===== src/rtl/cpu_pkg.sv =====
// Shared CPU constants: I/O opcodes, interrupt FSM states and default widths.
package cpu_pkg;

    localparam int DEF_DATA_W = 8;
    localparam int DEF_PC_W   = 16;

    localparam logic [4:0] OP_RFI = 5'b11010;
    localparam logic [4:0] OP_SFO = 5'b11011;
    localparam logic [4:0] OP_RFO = 5'b11100;
    localparam logic [4:0] OP_ION = 5'b11101;
    localparam logic [4:0] OP_IOF = 5'b11110;

    typedef enum logic [1:0] {
        IDLE = 2'd0,
        REQ  = 2'd1,
        ACK  = 2'd2
    } irq_state_t;

endpackage


===== src/rtl/io_intr_unit_in_buf.sv =====
// Input byte storage: single register by default, 2-entry FIFO when
// IO_INPUT_BUF_EN is defined.
module io_in_buf
    import cpu_pkg::*;
#(
    parameter int DATA_W = DEF_DATA_W
) (
    input  logic              clk,
    input  logic              reset,
    input  logic              push,
    input  logic              pop,
    input  logic [DATA_W-1:0] in_data,
    output logic [DATA_W-1:0] data,
    output logic              empty,
    output logic              full
);

    logic do_push;
    logic do_pop;

    assign do_push = push && !full;
    assign do_pop  = pop && !empty;

`ifdef IO_INPUT_BUF_EN
    logic [DATA_W-1:0] mem [2];
    logic              wr_ptr;
    logic              rd_ptr;
    logic [1:0]        count;

    always_ff @(posedge clk) begin
        if (reset) begin
            mem[0] <= '0;
            mem[1] <= '0;
            wr_ptr <= 1'b0;
            rd_ptr <= 1'b0;
            count  <= 2'd0;
        end else begin
            if (do_push) begin
                mem[wr_ptr] <= in_data;
                wr_ptr      <= ~wr_ptr;
            end
            if (do_pop) begin
                rd_ptr <= ~rd_ptr;
            end
            count <= count + 2'(do_push) - 2'(do_pop);
        end
    end

    assign empty = (count == 2'd0);
    assign full  = (count == 2'd2);
    assign data  = empty ? '0 : mem[rd_ptr];
`else
    logic [DATA_W-1:0] hold;
    logic              valid;

    // Push only happens when empty, so push and pop never collide here.
    always_ff @(posedge clk) begin
        if (reset) begin
            hold  <= '0;
            valid <= 1'b0;
        end else if (do_push) begin
            hold  <= in_data;
            valid <= 1'b1;
        end else if (do_pop) begin
            hold  <= '0;
            valid <= 1'b0;
        end
    end

    assign empty = !valid;
    assign full  = valid;
    assign data  = hold;
`endif

endmodule


===== src/rtl/io_intr_unit.sv =====
// Programmed I/O flags and interrupt entry sequencer.
// Optional 2-entry input FIFO selected by IO_INPUT_BUF_EN.
module io_intr_unit
    import cpu_pkg::*;
#(
    parameter int              DATA_W     = DEF_DATA_W,
    parameter int              PC_W       = DEF_PC_W,
    parameter logic [PC_W-1:0] INT_VECTOR = 16'h0001
) (
    input  logic              clk,
    input  logic              reset,
    input  logic              rFI,
    input  logic              sFO,
    input  logic              rFO,
    input  logic              ION,
    input  logic              IOF,
    input  logic              instr_boundary,
    input  logic              in_valid,
    input  logic [DATA_W-1:0] in_data,
    output logic              in_ready,
    output logic [DATA_W-1:0] inpr,
    input  logic              cpu_out_we,
    input  logic [DATA_W-1:0] cpu_out_data,
    output logic              out_valid,
    output logic [DATA_W-1:0] out_data,
    input  logic              out_ready,
    output logic              fgi,
    output logic              fgo,
    output logic              ien,
    output logic              irq_take,
    output logic [PC_W-1:0]   irq_pc
);

    irq_state_t        state;
    irq_state_t        state_next;
    logic              fgo_q;
    logic              ien_q;
    logic              irq_take_q;
    logic [DATA_W-1:0] outr_q;
    logic              buf_empty;
    logic              buf_full;
    logic              out_hs;
    logic              irq_cond;

    io_in_buf #(
        .DATA_W (DATA_W)
    ) u_in_buf (
        .clk     (clk),
        .reset   (reset),
        .push    (in_valid && !buf_full),
        .pop     (rFI),
        .in_data (in_data),
        .data    (inpr),
        .empty   (buf_empty),
        .full    (buf_full)
    );

    assign out_hs   = !fgo_q && out_ready;
    assign irq_cond = ien_q && (!buf_empty || fgo_q);

    always_comb begin
        state_next = state;
        unique case (state)
            IDLE:    if (irq_cond) state_next = REQ;
            REQ: begin
                if (!irq_cond)
                    state_next = IDLE;
                else if (instr_boundary)
                    state_next = ACK;
            end
            ACK:     state_next = IDLE;
            default: state_next = IDLE;
        endcase
    end

    always_ff @(posedge clk) begin
        if (reset) begin
            state      <= IDLE;
            irq_take_q <= 1'b0;
        end else begin
            state      <= state_next;
            irq_take_q <= (state_next == ACK);
        end
    end

    // Leaving ACK clears IEN even against a same-cycle ION.
    always_ff @(posedge clk) begin
        if (reset) begin
            fgo_q  <= 1'b1;
            ien_q  <= 1'b0;
            outr_q <= '0;
        end else begin
            if (sFO || out_hs)
                fgo_q <= 1'b1;
            else if (rFO)
                fgo_q <= 1'b0;
            if (cpu_out_we && fgo_q)
                outr_q <= cpu_out_data;
            if (state == ACK)
                ien_q <= 1'b0;
            else if (IOF)
                ien_q <= 1'b0;
            else if (ION)
                ien_q <= 1'b1;
        end
    end

    assign in_ready  = !buf_full;
    assign fgi       = !buf_empty;
    assign fgo       = fgo_q;
    assign out_valid = !fgo_q;
    assign out_data  = outr_q;
    assign ien       = ien_q;
    assign irq_take  = irq_take_q;
    assign irq_pc    = INT_VECTOR;

endmodule


===== config.mk =====
export PLATFORM = asap7
export DESIGN_NAME = io_intr_unit
export DESIGN_NICKNAME = d
export VERILOG_FILES = /design/src/rtl/cpu_pkg.sv /design/src/rtl/io_intr_unit_in_buf.sv /design/src/rtl/io_intr_unit.sv
export SDC_FILE = /design/constraint.sdc
export NUM_CORES = 1
export LEC_CHECK = 0
export BUFFER_PORTS_ARGS = -buffer_cell BUFx2_ASAP7_75t_R
export CORE_MARGIN = 1.2
export CORE_UTILIZATION = 36
export CORNER = BC
export CTS_CLUSTER_SIZE = 40
export DETAILED_ROUTE_END_ITERATION = 12
export PLACE_DENSITY = 0.7
export SYNTH_ARGS = -nofsm -noshare
export SYNTH_HDL_FRONTEND = slang
export SYNTH_SLANG_ARGS = --single-unit

===== constraint.sdc =====
# times in ps, capacitances in fF
create_clock -name clk -period 120 [get_ports clk]
set_input_delay 24 -clock clk [delete_from_list [all_inputs] [get_ports clk]]
set_output_delay 24 -clock clk [all_outputs]
set_load 2 [all_outputs]

==> impl_metrics.env, run 1 <==
export IMPL_skew_ps=2.15
export IMPL_rsz0062_at_grt="true"
export IMPL_status="finished, violations left"
export IMPL_portBuffers=48
export IMPL_seq_area_frac_synth_pct=44.4
export IMPL_relSlewSlack_pct=87.9
export IMPL_violations="negative setup slack"
export IMPL_area_growth_pct=58.7
export IMPL_cp_cell_sequence="BUFx3 > INVx2 > BUFx6f"
export IMPL_firstDrtPassIters=2
export IMPL_ys_types=21
export IMPL_first_global_vias=1210
export IMPL_clock_sinks=21
export IMPL_ys_top_cells_by_count="INVx1, DFFHQNx1, BUFx2, NOR2x1"
export IMPL_netlist_area_um2=13.8
export IMPL_num_rows=22
export IMPL_coreArea_um2=36.2
export IMPL_dp_hpwl_um=267
export IMPL_crit_type="flop to primary output"
export IMPL_crit_family="flip-flops"
export IMPL_drt_vias_per_instance=5.13
export IMPL_p_leak_nw=14.0
export IMPL_finalInstanceArea_um2=21.9
export IMPL_drv_slew=0
export IMPL_via_count=1236
export IMPL_yosys_warnings=1
export IMPL_dieArea_um2=73.7
export IMPL_io_pins=65
export IMPL_synthCells=113
export IMPL_finalSetupViolCount=40
export IMPL_ys_ff_latch=21
export IMPL_cp_max_fo=2
export IMPL_hold_viol=0
export IMPL_grt_overflow=0
export IMPL_wl_m4_um=40
export IMPL_synth_area_per_cell_um2=0.122
export IMPL_clock_fmax_mhz=7070
export IMPL_fin_ws_ps=-21.4
export IMPL_ir_drop_uv=7870
export IMPL_layout_nets=225
export IMPL_start_util_pct=38.0
export IMPL_ant_nets=0
export IMPL_crit_buf_inv=3
export IMPL_critPathCaptureType="primary output"
export IMPL_drt_total_wl_um=352
export IMPL_synth_top_area_share_pct=44.4
export IMPL_worstMarginPinSlew_ps=38.8
export IMPL_route_detailed_drc=0
export IMPL_clockRootBuffer="BUFx2"
export IMPL_place_ws_ps=-7.93
export IMPL_required_ps=96
export IMPL_n_antenna_cell=0
export IMPL_drtIter0Drc=8
export IMPL_clk_pin_slew_worst_paths_ps=28
export IMPL_die_x_um=8.59
export IMPL_grt_pass1_wl_um=566
export IMPL_cts_tree="built"
export IMPL_highest_layer="M5"
export IMPL_fp_dieH_um=8.59
export IMPL_cts_htree_levels=1
export IMPL_post_route_util_pct=60.3
export IMPL_clkLatencyLatePin_ps=34
export IMPL_cap_violations=0
export IMPL_period_needed_ps=141
export IMPL_cts_buffers=3
export IMPL_synth_most_common_cell="INVx1"
export IMPL_placed_area_um2=18.0
export IMPL_start_kind="flop"
export IMPL_synth_top_flop_cell="DFFHQNx1"
export IMPL_gp_congestion=0.525
export IMPL_p_per_area_nw_per_um2=29300
export IMPL_synth_largest_area_cell="DFFHQNx1"
export IMPL_async_reset_ff_share_pct=0
export IMPL_hold_class="primary input to flop"
export IMPL_nFillCells=199
export IMPL_worstPathArrival_ps=117
export IMPL_grt_max_degree=18
export IMPL_gr_usage_all_layers_pct=5.88
export IMPL_post_route_period_util_pct=118
export IMPL_m2_length_um=135
export IMPL_max_stage_delay_ps=47
export IMPL_wire_per_inst_um=1.46
export IMPL_cts_buffer_depth=2
export IMPL_synth_area_top_cells="DFFHQNx1, BUFx2, OA211x2"
export IMPL_wl_m3_um=154
export IMPL_final_layout_size_suffix_gt1_share_pct=56.3
export IMPL_cpMaxStageDelayCell="DFFHQNx2"
## area by class of cell
| class | count | area (µm²) | area share, % |
|---|---|---|---|
| tie | 16 | 0.700 | 3.20 |
| tap | 44 | 1.28 | 5.87 |
| inverter | 25 | 1.22 | 5.60 |
| multi-input combinational | 46 | 4.80 | 21.9 |
| sequential | 21 | 6.15 | 28.1 |
| timing repair buffer | 85 | 7.26 | 33.2 |
| clock buffer | 4 | 0.452 | 2.07 |
## per-stage QoR
step	hold slack (ps)	instances	TNS [ps]	power, mW
after floorplan	24.7	127	-81.2	0.392
after global placement	38.0	205	-49.8	0.425
after detailed placement	38.7	205	-79.4	0.427
after CTS	0.0483	226	-266	0.624
after global routing	0.113	241	-474	0.663
final	2.03	241	-269	0.641
## metal layers
metal / global-route usage, % / vias to the layer above
M7: 0 / -
M6: 0 / 0
M5: 2.78 / 0
M4: 3.59 / 28
M3: 10.5 / 84
M2: 12.1 / 621
M1: - / 503
## final timing paths
check	start	endpoint	slack, ps	cells after the start
setup / recovery	u_in_buf.full$_SDFFE_PP0P_	fgi	-21	3
hold / removal	in_data[3]	u_in_buf.data[3]$_SDFFE_PP0P_	2	2
setup reg to reg	fgo$_SDFFE_PP1P_	out_data[3]$_SDFFE_PP0P_	-11	4
hold reg to reg	state[0]$_SDFF_PP0_	state[0]$_SDFF_PP0_	42	1
## layout by cell type (no fill, tap or decap), types with 2 or more instances in the layout
master,netlist,layout
INVx2,2,2
OR3x1,9,9
INVx1,22,22
NOR2x1,10,9
AO32x1,8,8
OA21x2,3,3
BUFx2,16,39
BUFx3,0,45
BUFx6f,0,3
DFFHQNx1,21,19
DFFHQNx2,0,2
OA211x2,9,9
TIELOx1,1,15
## power by group
part           switching [mW]  internal (mW)
combinational          0.0747          0.100
clock                  0.0850         0.0905
sequential            0.00816          0.283
## state kept, by name, indices dropped and copies added, names as in the netlist
register,count
fgo,1
ien,1
out_data,8
state,2
u_in_buf.data,8
u_in_buf.full,1
## what timing repair did
action | CTS | global route
cloned | 0 | 0
endpoints found under the setup margin | 38 | 41
hold buffers | 2 | 7
hold endpoints to repair | 2 | 7
pin swaps | 2 | 1
setup buffers | 15 | 8
resized for setup | 25 | 4
## cells by family (layout without fill, tap and decap cells)
kind of cell	after synthesis	after routing	share of synthesized area [%]
buffers and inverters	44	114	21.0
other	2	16	0.635
flip-flops	21	21	44.4
AND/OR/NAND/NOR	24	24	15.9
AO/OA/AOI/OAI	22	22	18.1
## worst reg2reg max path, stage by stage (launching register included)
cell      delay (ps)
DFFHQNx2          54
BUFx6f            20
BUFx12f           15
OR3x1             19
OA211x2           25
No activity file was read; power rests on OpenSTA's default activity.
==> run 2: changes to the inputs <==
- CORE_ASPECT_RATIO: unset -> 0.6
==> run 2 against run 1 <==
The flow still finishes with violations (negative setup slack). Final cell count fell by 11%. Non-clock buffer count fell by 16. Count of clock-buffer cells in the layout is the same. Register-to-register slack worse by 2 ps. Largest cell class is now registers.
==> impl_metrics.env, run 2 (synthesized netlist as in run 1, its figures left out) <==
export IMPL_cts_tree="built"
export IMPL_post_route_period_util_pct=115
export IMPL_worstPathArrival_ps=113
export IMPL_cts_buffers=3
export IMPL_clock_sinks=21
export IMPL_drv_slew=0
export IMPL_area_growth_pct=44.6
export IMPL_layout_nets=209
export IMPL_skew_ps=2.45
export IMPL_drt_total_wl_um=336
export IMPL_n_antenna_cell=0
export IMPL_worstMarginPinSlew_ps=39.9
export IMPL_period_needed_ps=137
export IMPL_hold_viol=0
export IMPL_clkLatencyLatePin_ps=34
export IMPL_grt_max_degree=18
export IMPL_place_inst=196
export IMPL_status="finished, violations left"
export IMPL_num_rows=17
export IMPL_fp_dieH_um=7.19
export IMPL_via_count=1194
export IMPL_final_cell_mix="BUFx3, BUFx2, INVx1"
export IMPL_wire_per_inst_um=1.56
export IMPL_io_pins=65
export IMPL_pwr_share_seq_pct=51.3
export IMPL_power_share_clock_pct=21.7
export IMPL_p_leak_nw=12.6
export IMPL_gr_usage_all_layers_pct=5.42
export IMPL_required_ps=96
export IMPL_start_util_pct=37.8
export IMPL_timing_rr_start="u_in_buf.full$_SDFFE_PP0P_"
export IMPL_cp_max_fo=3
export IMPL_crit_top_cell="BUFx6f"
export IMPL_startpoint="fgo$_SDFFE_PP1P_"
export IMPL_firstDrtPassIters=2
export IMPL_die_x_um=10.4
export IMPL_max_stage_delay_ps=51
export IMPL_first_global_vias=1277
export IMPL_grt_pass1_wl_um=532
export IMPL_clk_pin_slew_worst_paths_ps=25
export IMPL_violations="negative setup slack"
export IMPL_cap_violations=0
export IMPL_fin_cells=215
export IMPL_swShare_pct=27.5
export IMPL_dp_hpwl_um=258
export IMPL_critPathCaptureType="primary output"
export IMPL_cts_htree_levels=1
export IMPL_fin_ws_ps=-17.4
export IMPL_grt_overflow=0
export IMPL_cp_cell_sequence="BUFx6f > BUFx6f"
export IMPL_rsz0062_at_grt="true"
export IMPL_coreArea_um2=36.4
export IMPL_final_layout_size_suffix_gt1_share_pct=51.4
export IMPL_cts_buffer_depth=2
export IMPL_route_detailed_drc=0
export IMPL_place_ws_ps=-4.59
export IMPL_p_sw_uw=157
export IMPL_p_per_area_nw_per_um2=28500
export IMPL_crit_type="flop to primary output"
export IMPL_portBuffers=48
export IMPL_start_kind="flop"
export IMPL_ir_drop_uv=7770
export IMPL_wl_m3_um=149
export IMPL_m2_length_um=111
export IMPL_p_int_uw=412
export IMPL_drt_vias_per_instance=5.55
export IMPL_p_comb_share_pct=27.1
export IMPL_drtIter0Drc=6
export IMPL_ant_nets=0
export IMPL_cpMaxStageDelayCell="DFFHQNx2"
export IMPL_final_common_cell="BUFx3"
export IMPL_gp_congestion=0.535
export IMPL_clockRootBuffer="BUFx2"
export IMPL_relSlewSlack_pct=87.5
export IMPL_finalSetupViolCount=40
export IMPL_clock_fmax_mhz=7280
export IMPL_min_from="in_data[6]"
export IMPL_dieArea_um2=74.7
export IMPL_hold_class="primary input to flop"
export IMPL_hold_slack_ps=1.96
export IMPL_wl_m4_um=33
-- run 2: worst paths after layout --
path,endpoint,slack (ps),cells after the start
setup / recovery,out_valid,-17,2
hold / removal,u_in_buf.data[6]$_SDFFE_PP0P_,2,2
setup reg to reg,u_in_buf.data[0]$_SDFFE_PP0P_,-13,4
hold reg to reg,state[0]$_SDFF_PP0_,44,1
-- run 2: layer usage --
layer	GRT usage (%)	vias to the layer above	part of all wire, %
M7	0	-	0
M6	0	0	0
M5	3.90	0	12
M2	10.1	570	33
M1	-	471	-
M4	2.34	45	9.8
M3	10.4	108	44
-- run 2: metrics by stage --
stage                     power, mW  TNS (ps)  utilization [%]  cell area, µm²
final                         0.568      -246             54.7            19.9
after global placement        0.427     -21.3             48.9            17.8
after CTS                     0.566      -219             54.3            19.8
after global routing          0.585      -401             54.7            19.9
after detailed placement      0.428     -44.6             48.9            17.8
after floorplan               0.392     -81.2                -            14.4
-- run 2: final cells by class --
class                      instances  area [µm²]
tie                               16       0.700
multi-input combinational         46        4.68
clock buffer                       4       0.292
tap                               34       0.991
fill                             211        16.5
timing repair buffer              69        5.88
sequential                        21        6.15
inverter                          25        1.22
-- run 2: repair_timing --
item | 4_1_cts | 5_1_grt
setup buffers | 13 | 1
endpoints found under the setup margin | 31 | 42
endpoints found under the hold margin | 1 | 0
pin swaps | 1 | 0
hold buffers | 1 | 0
resized for setup | 25 | 2
-- run 2: critical path, delay by kind of cell, from the launching register on --
family | cells | cell delay [ps]
flops | 1 | 51
buf+inv | 2 | 28
-- run 2: power groups by stage --
stage	Clock (mW)	Sequential, mW	Combinational [mW]
final	0.123	0.291	0.154
after global routing	0.131	0.293	0.161
after floorplan	0	0.303	0.0888
after detailed placement	0	0.303	0.125
after global placement	0	0.303	0.124
after CTS	0.124	0.291	0.151
==> run 3: changes to the inputs <==
- PLACE_DENSITY: 0.7 -> 0.68
- clock period: 120 -> 140 ps (I/O delays scaled with it)
==> run 3 against run 2 <==
The run now ends clean. Via count is 7.0% lower. Non-clock buffer count shrank 12. Global-route usage is 0.14 points lower. Clock power down 13%. Register-to-register slack improved by 20 ps. First-iteration DRC count grew to 4.2 times the previous value. Critical endpoint is now fgo. Largest power group unchanged. Highest routed layer unchanged.
==> impl_metrics.env, run 3 (synthesized netlist as in run 1, its figures left out) <==
export IMPL_ir_drop_uv=6860
export IMPL_first_global_vias=1139
export IMPL_grt_pass1_wl_um=493
export IMPL_clk_pin_slew_worst_paths_ps=26
export IMPL_worstPathArrival_ps=110
export IMPL_ctsHoldBuffers=0
export IMPL_via_count=1110
export IMPL_n_antenna_cell=0
export IMPL_p_sw_uw=132
export IMPL_nFillCells=205
export IMPL_area_growth_pct=33.9
export IMPL_cap_violations=0
export IMPL_clock_fmax_mhz=7240
export IMPL_start_util_pct=37.8
export IMPL_rsz0062_at_grt="true"
export IMPL_place_ws_ps=4.80
export IMPL_fp_dieH_um=7.19
export IMPL_required_ps=112
export IMPL_worstMarginPinSlew_ps=40.6
export IMPL_start_kind="flop"
export IMPL_final_common_cell="BUFx2"
export IMPL_clockRootBuffer="BUFx2"
export IMPL_place_inst=192
export IMPL_layout_nets=197
export IMPL_cpMaxStageDelayCell="DFFHQNx2"
export IMPL_drtIter0Drc=25
export IMPL_route_detailed_drc=0
export IMPL_portBuffers=48
export IMPL_post_route_util_pct=50.6
export IMPL_cp_cell_sequence="INVx3 > BUFx6f"
export IMPL_swShare_pct=28.1
export IMPL_cts_htree_levels=1
export IMPL_status="finished, final reports clean"
export IMPL_dieArea_um2=74.7
export IMPL_critPathCaptureType="primary output"
export IMPL_gr_usage_all_layers_pct=5.28
export IMPL_dp_hpwl_um=254
export IMPL_final_cell_mix="BUFx2, INVx1, DFFHQNx1"
export IMPL_grt_overflow=0
export IMPL_crit_type="flop to primary output"
export IMPL_drt_total_wl_um=317
export IMPL_crit_family="flip-flops"
export IMPL_setup_tns_ps=0
export IMPL_final_layout_size_suffix_gt1_share_pct=47.9
export IMPL_seq_area_um2=6.15
export IMPL_hold_class="primary input to flop"
export IMPL_power_share_clock_pct=22.7
export IMPL_p_int_uw=338
export IMPL_firstDrtPassIters=2
export IMPL_gp_congestion=0.502
export IMPL_cts_buffer_depth=2
export IMPL_post_route_period_util_pct=98.6
export IMPL_p_leak_nw=10.6
export IMPL_die_x_um=10.4
export IMPL_cts_buffers=3
export IMPL_cp_max_fo=4
export IMPL_crit_buf_inv=2
export IMPL_p_per_area_nw_per_um2=25500
export IMPL_relSlewSlack_pct=87.3
export IMPL_num_rows=17
export IMPL_pwr_share_seq_pct=53.2
export IMPL_p_comb_share_pct=24.0
export IMPL_drt_vias_per_instance=5.47
export IMPL_wire_per_inst_um=1.56
export IMPL_hold_viol=0
export IMPL_fin_ws_ps=1.91
export IMPL_skew_ps=2.93
export IMPL_fin_cells=203
export IMPL_multi_input_area_um2=4.68
export IMPL_drv_slew=0
export IMPL_r2r_slack_ps=7
export IMPL_max_stage_delay_ps=53
export IMPL_clkLatencyLatePin_ps=35
export IMPL_clock_sinks=21
export IMPL_hold_slack_ps=2.85
export IMPL_io_pins=65
export IMPL_cts_tree="built"
export IMPL_coreArea_um2=36.4
export IMPL_finalSetupViolCount=0
export IMPL_grt_max_degree=20
export IMPL_period_needed_ps=138
export IMPL_ant_nets=0
[run 3: changes by cell type in the layout (fill, tap and decap cells not counted)]
cell	previous run	this run
BUFx3	38	11
BUFx2	31	49
BUFx6f	4	1
INVx2	2	1
INVx3	0	1
[run 3: timing repair]
item / in CTS / in global routing
setup buffers: 6 / 2
endpoints found under the setup margin: 4 / 11
pin swaps: 0 / 5
gates resized for setup: 5 / 3
[run 3: final cells by class]
| type | count | area share, % |
|---|---|---|
| Clock buffer | 4 | 1.58 |
| Sequential cell | 21 | 33.4 |
| Multi-Input combinational cell | 46 | 25.4 |
| Tap cell | 34 | 5.38 |
| Timing Repair Buffer | 57 | 23.8 |
| Inverter | 25 | 6.72 |
| Tie cell | 16 | 3.79 |
[run 3: path summary, 6_finish.rpt]
| check | end | from | depth (start not counted) |
|---|---|---|---|
| hold reg to reg | state[0]$_SDFF_PP0_ | state[0]$_SDFF_PP0_ | 1 |
| hold / removal | state[1]$_SDFF_PP0_ | instr_boundary | 2 |
| setup reg to reg | u_in_buf.data[1]$_SDFFE_PP0P_ | u_in_buf.full$_SDFFE_PP0P_ | 4 |
| setup / recovery | fgo | fgo$_SDFFE_PP1P_ | 2 |
[run 3: stage by stage]
step | power [mW] | cell area [µm²]
2_1_floorplan | 0.335 | 14.4
3_3_place_gp | 0.361 | 17.4
3_5_place_dp | 0.362 | 17.4
4_1_cts | 0.471 | 18.4
5_1_grt | 0.487 | 18.4
6_report | 0.471 | 18.4
[run 3: worst register-to-register path, delay by kind of cell, from the launching register on]
family / cells / stage delay, ps
and+or+nand+nor: 1 / 15
DFF: 1 / 51
AOI/OAI and AO/OA: 2 / 43
buffers and inverters: 1 / 18
[run 3: power groups by stage]
stage | clock [mW] | sequential, mW | combinational (mW)
3_3_place_gp | 0 | 0.259 | 0.103
4_1_cts | 0.109 | 0.250 | 0.112
6_report | 0.107 | 0.251 | 0.113
5_1_grt | 0.116 | 0.252 | 0.119
3_5_place_dp | 0 | 0.259 | 0.103
2_1_floorplan | 0 | 0.259 | 0.0758
[run 3: metal layers]
layer | track usage, % | up-vias | wire (µm)
M2 | 10.4 | 530 | 130
M1 | - | 447 | -
M3 | 8.49 | 95 | 117
M5 | 3.78 | 0 | 33
M6 | 0 | 0 | 0
M4 | 3.67 | 38 | 36
M7 | 0 | - | 0
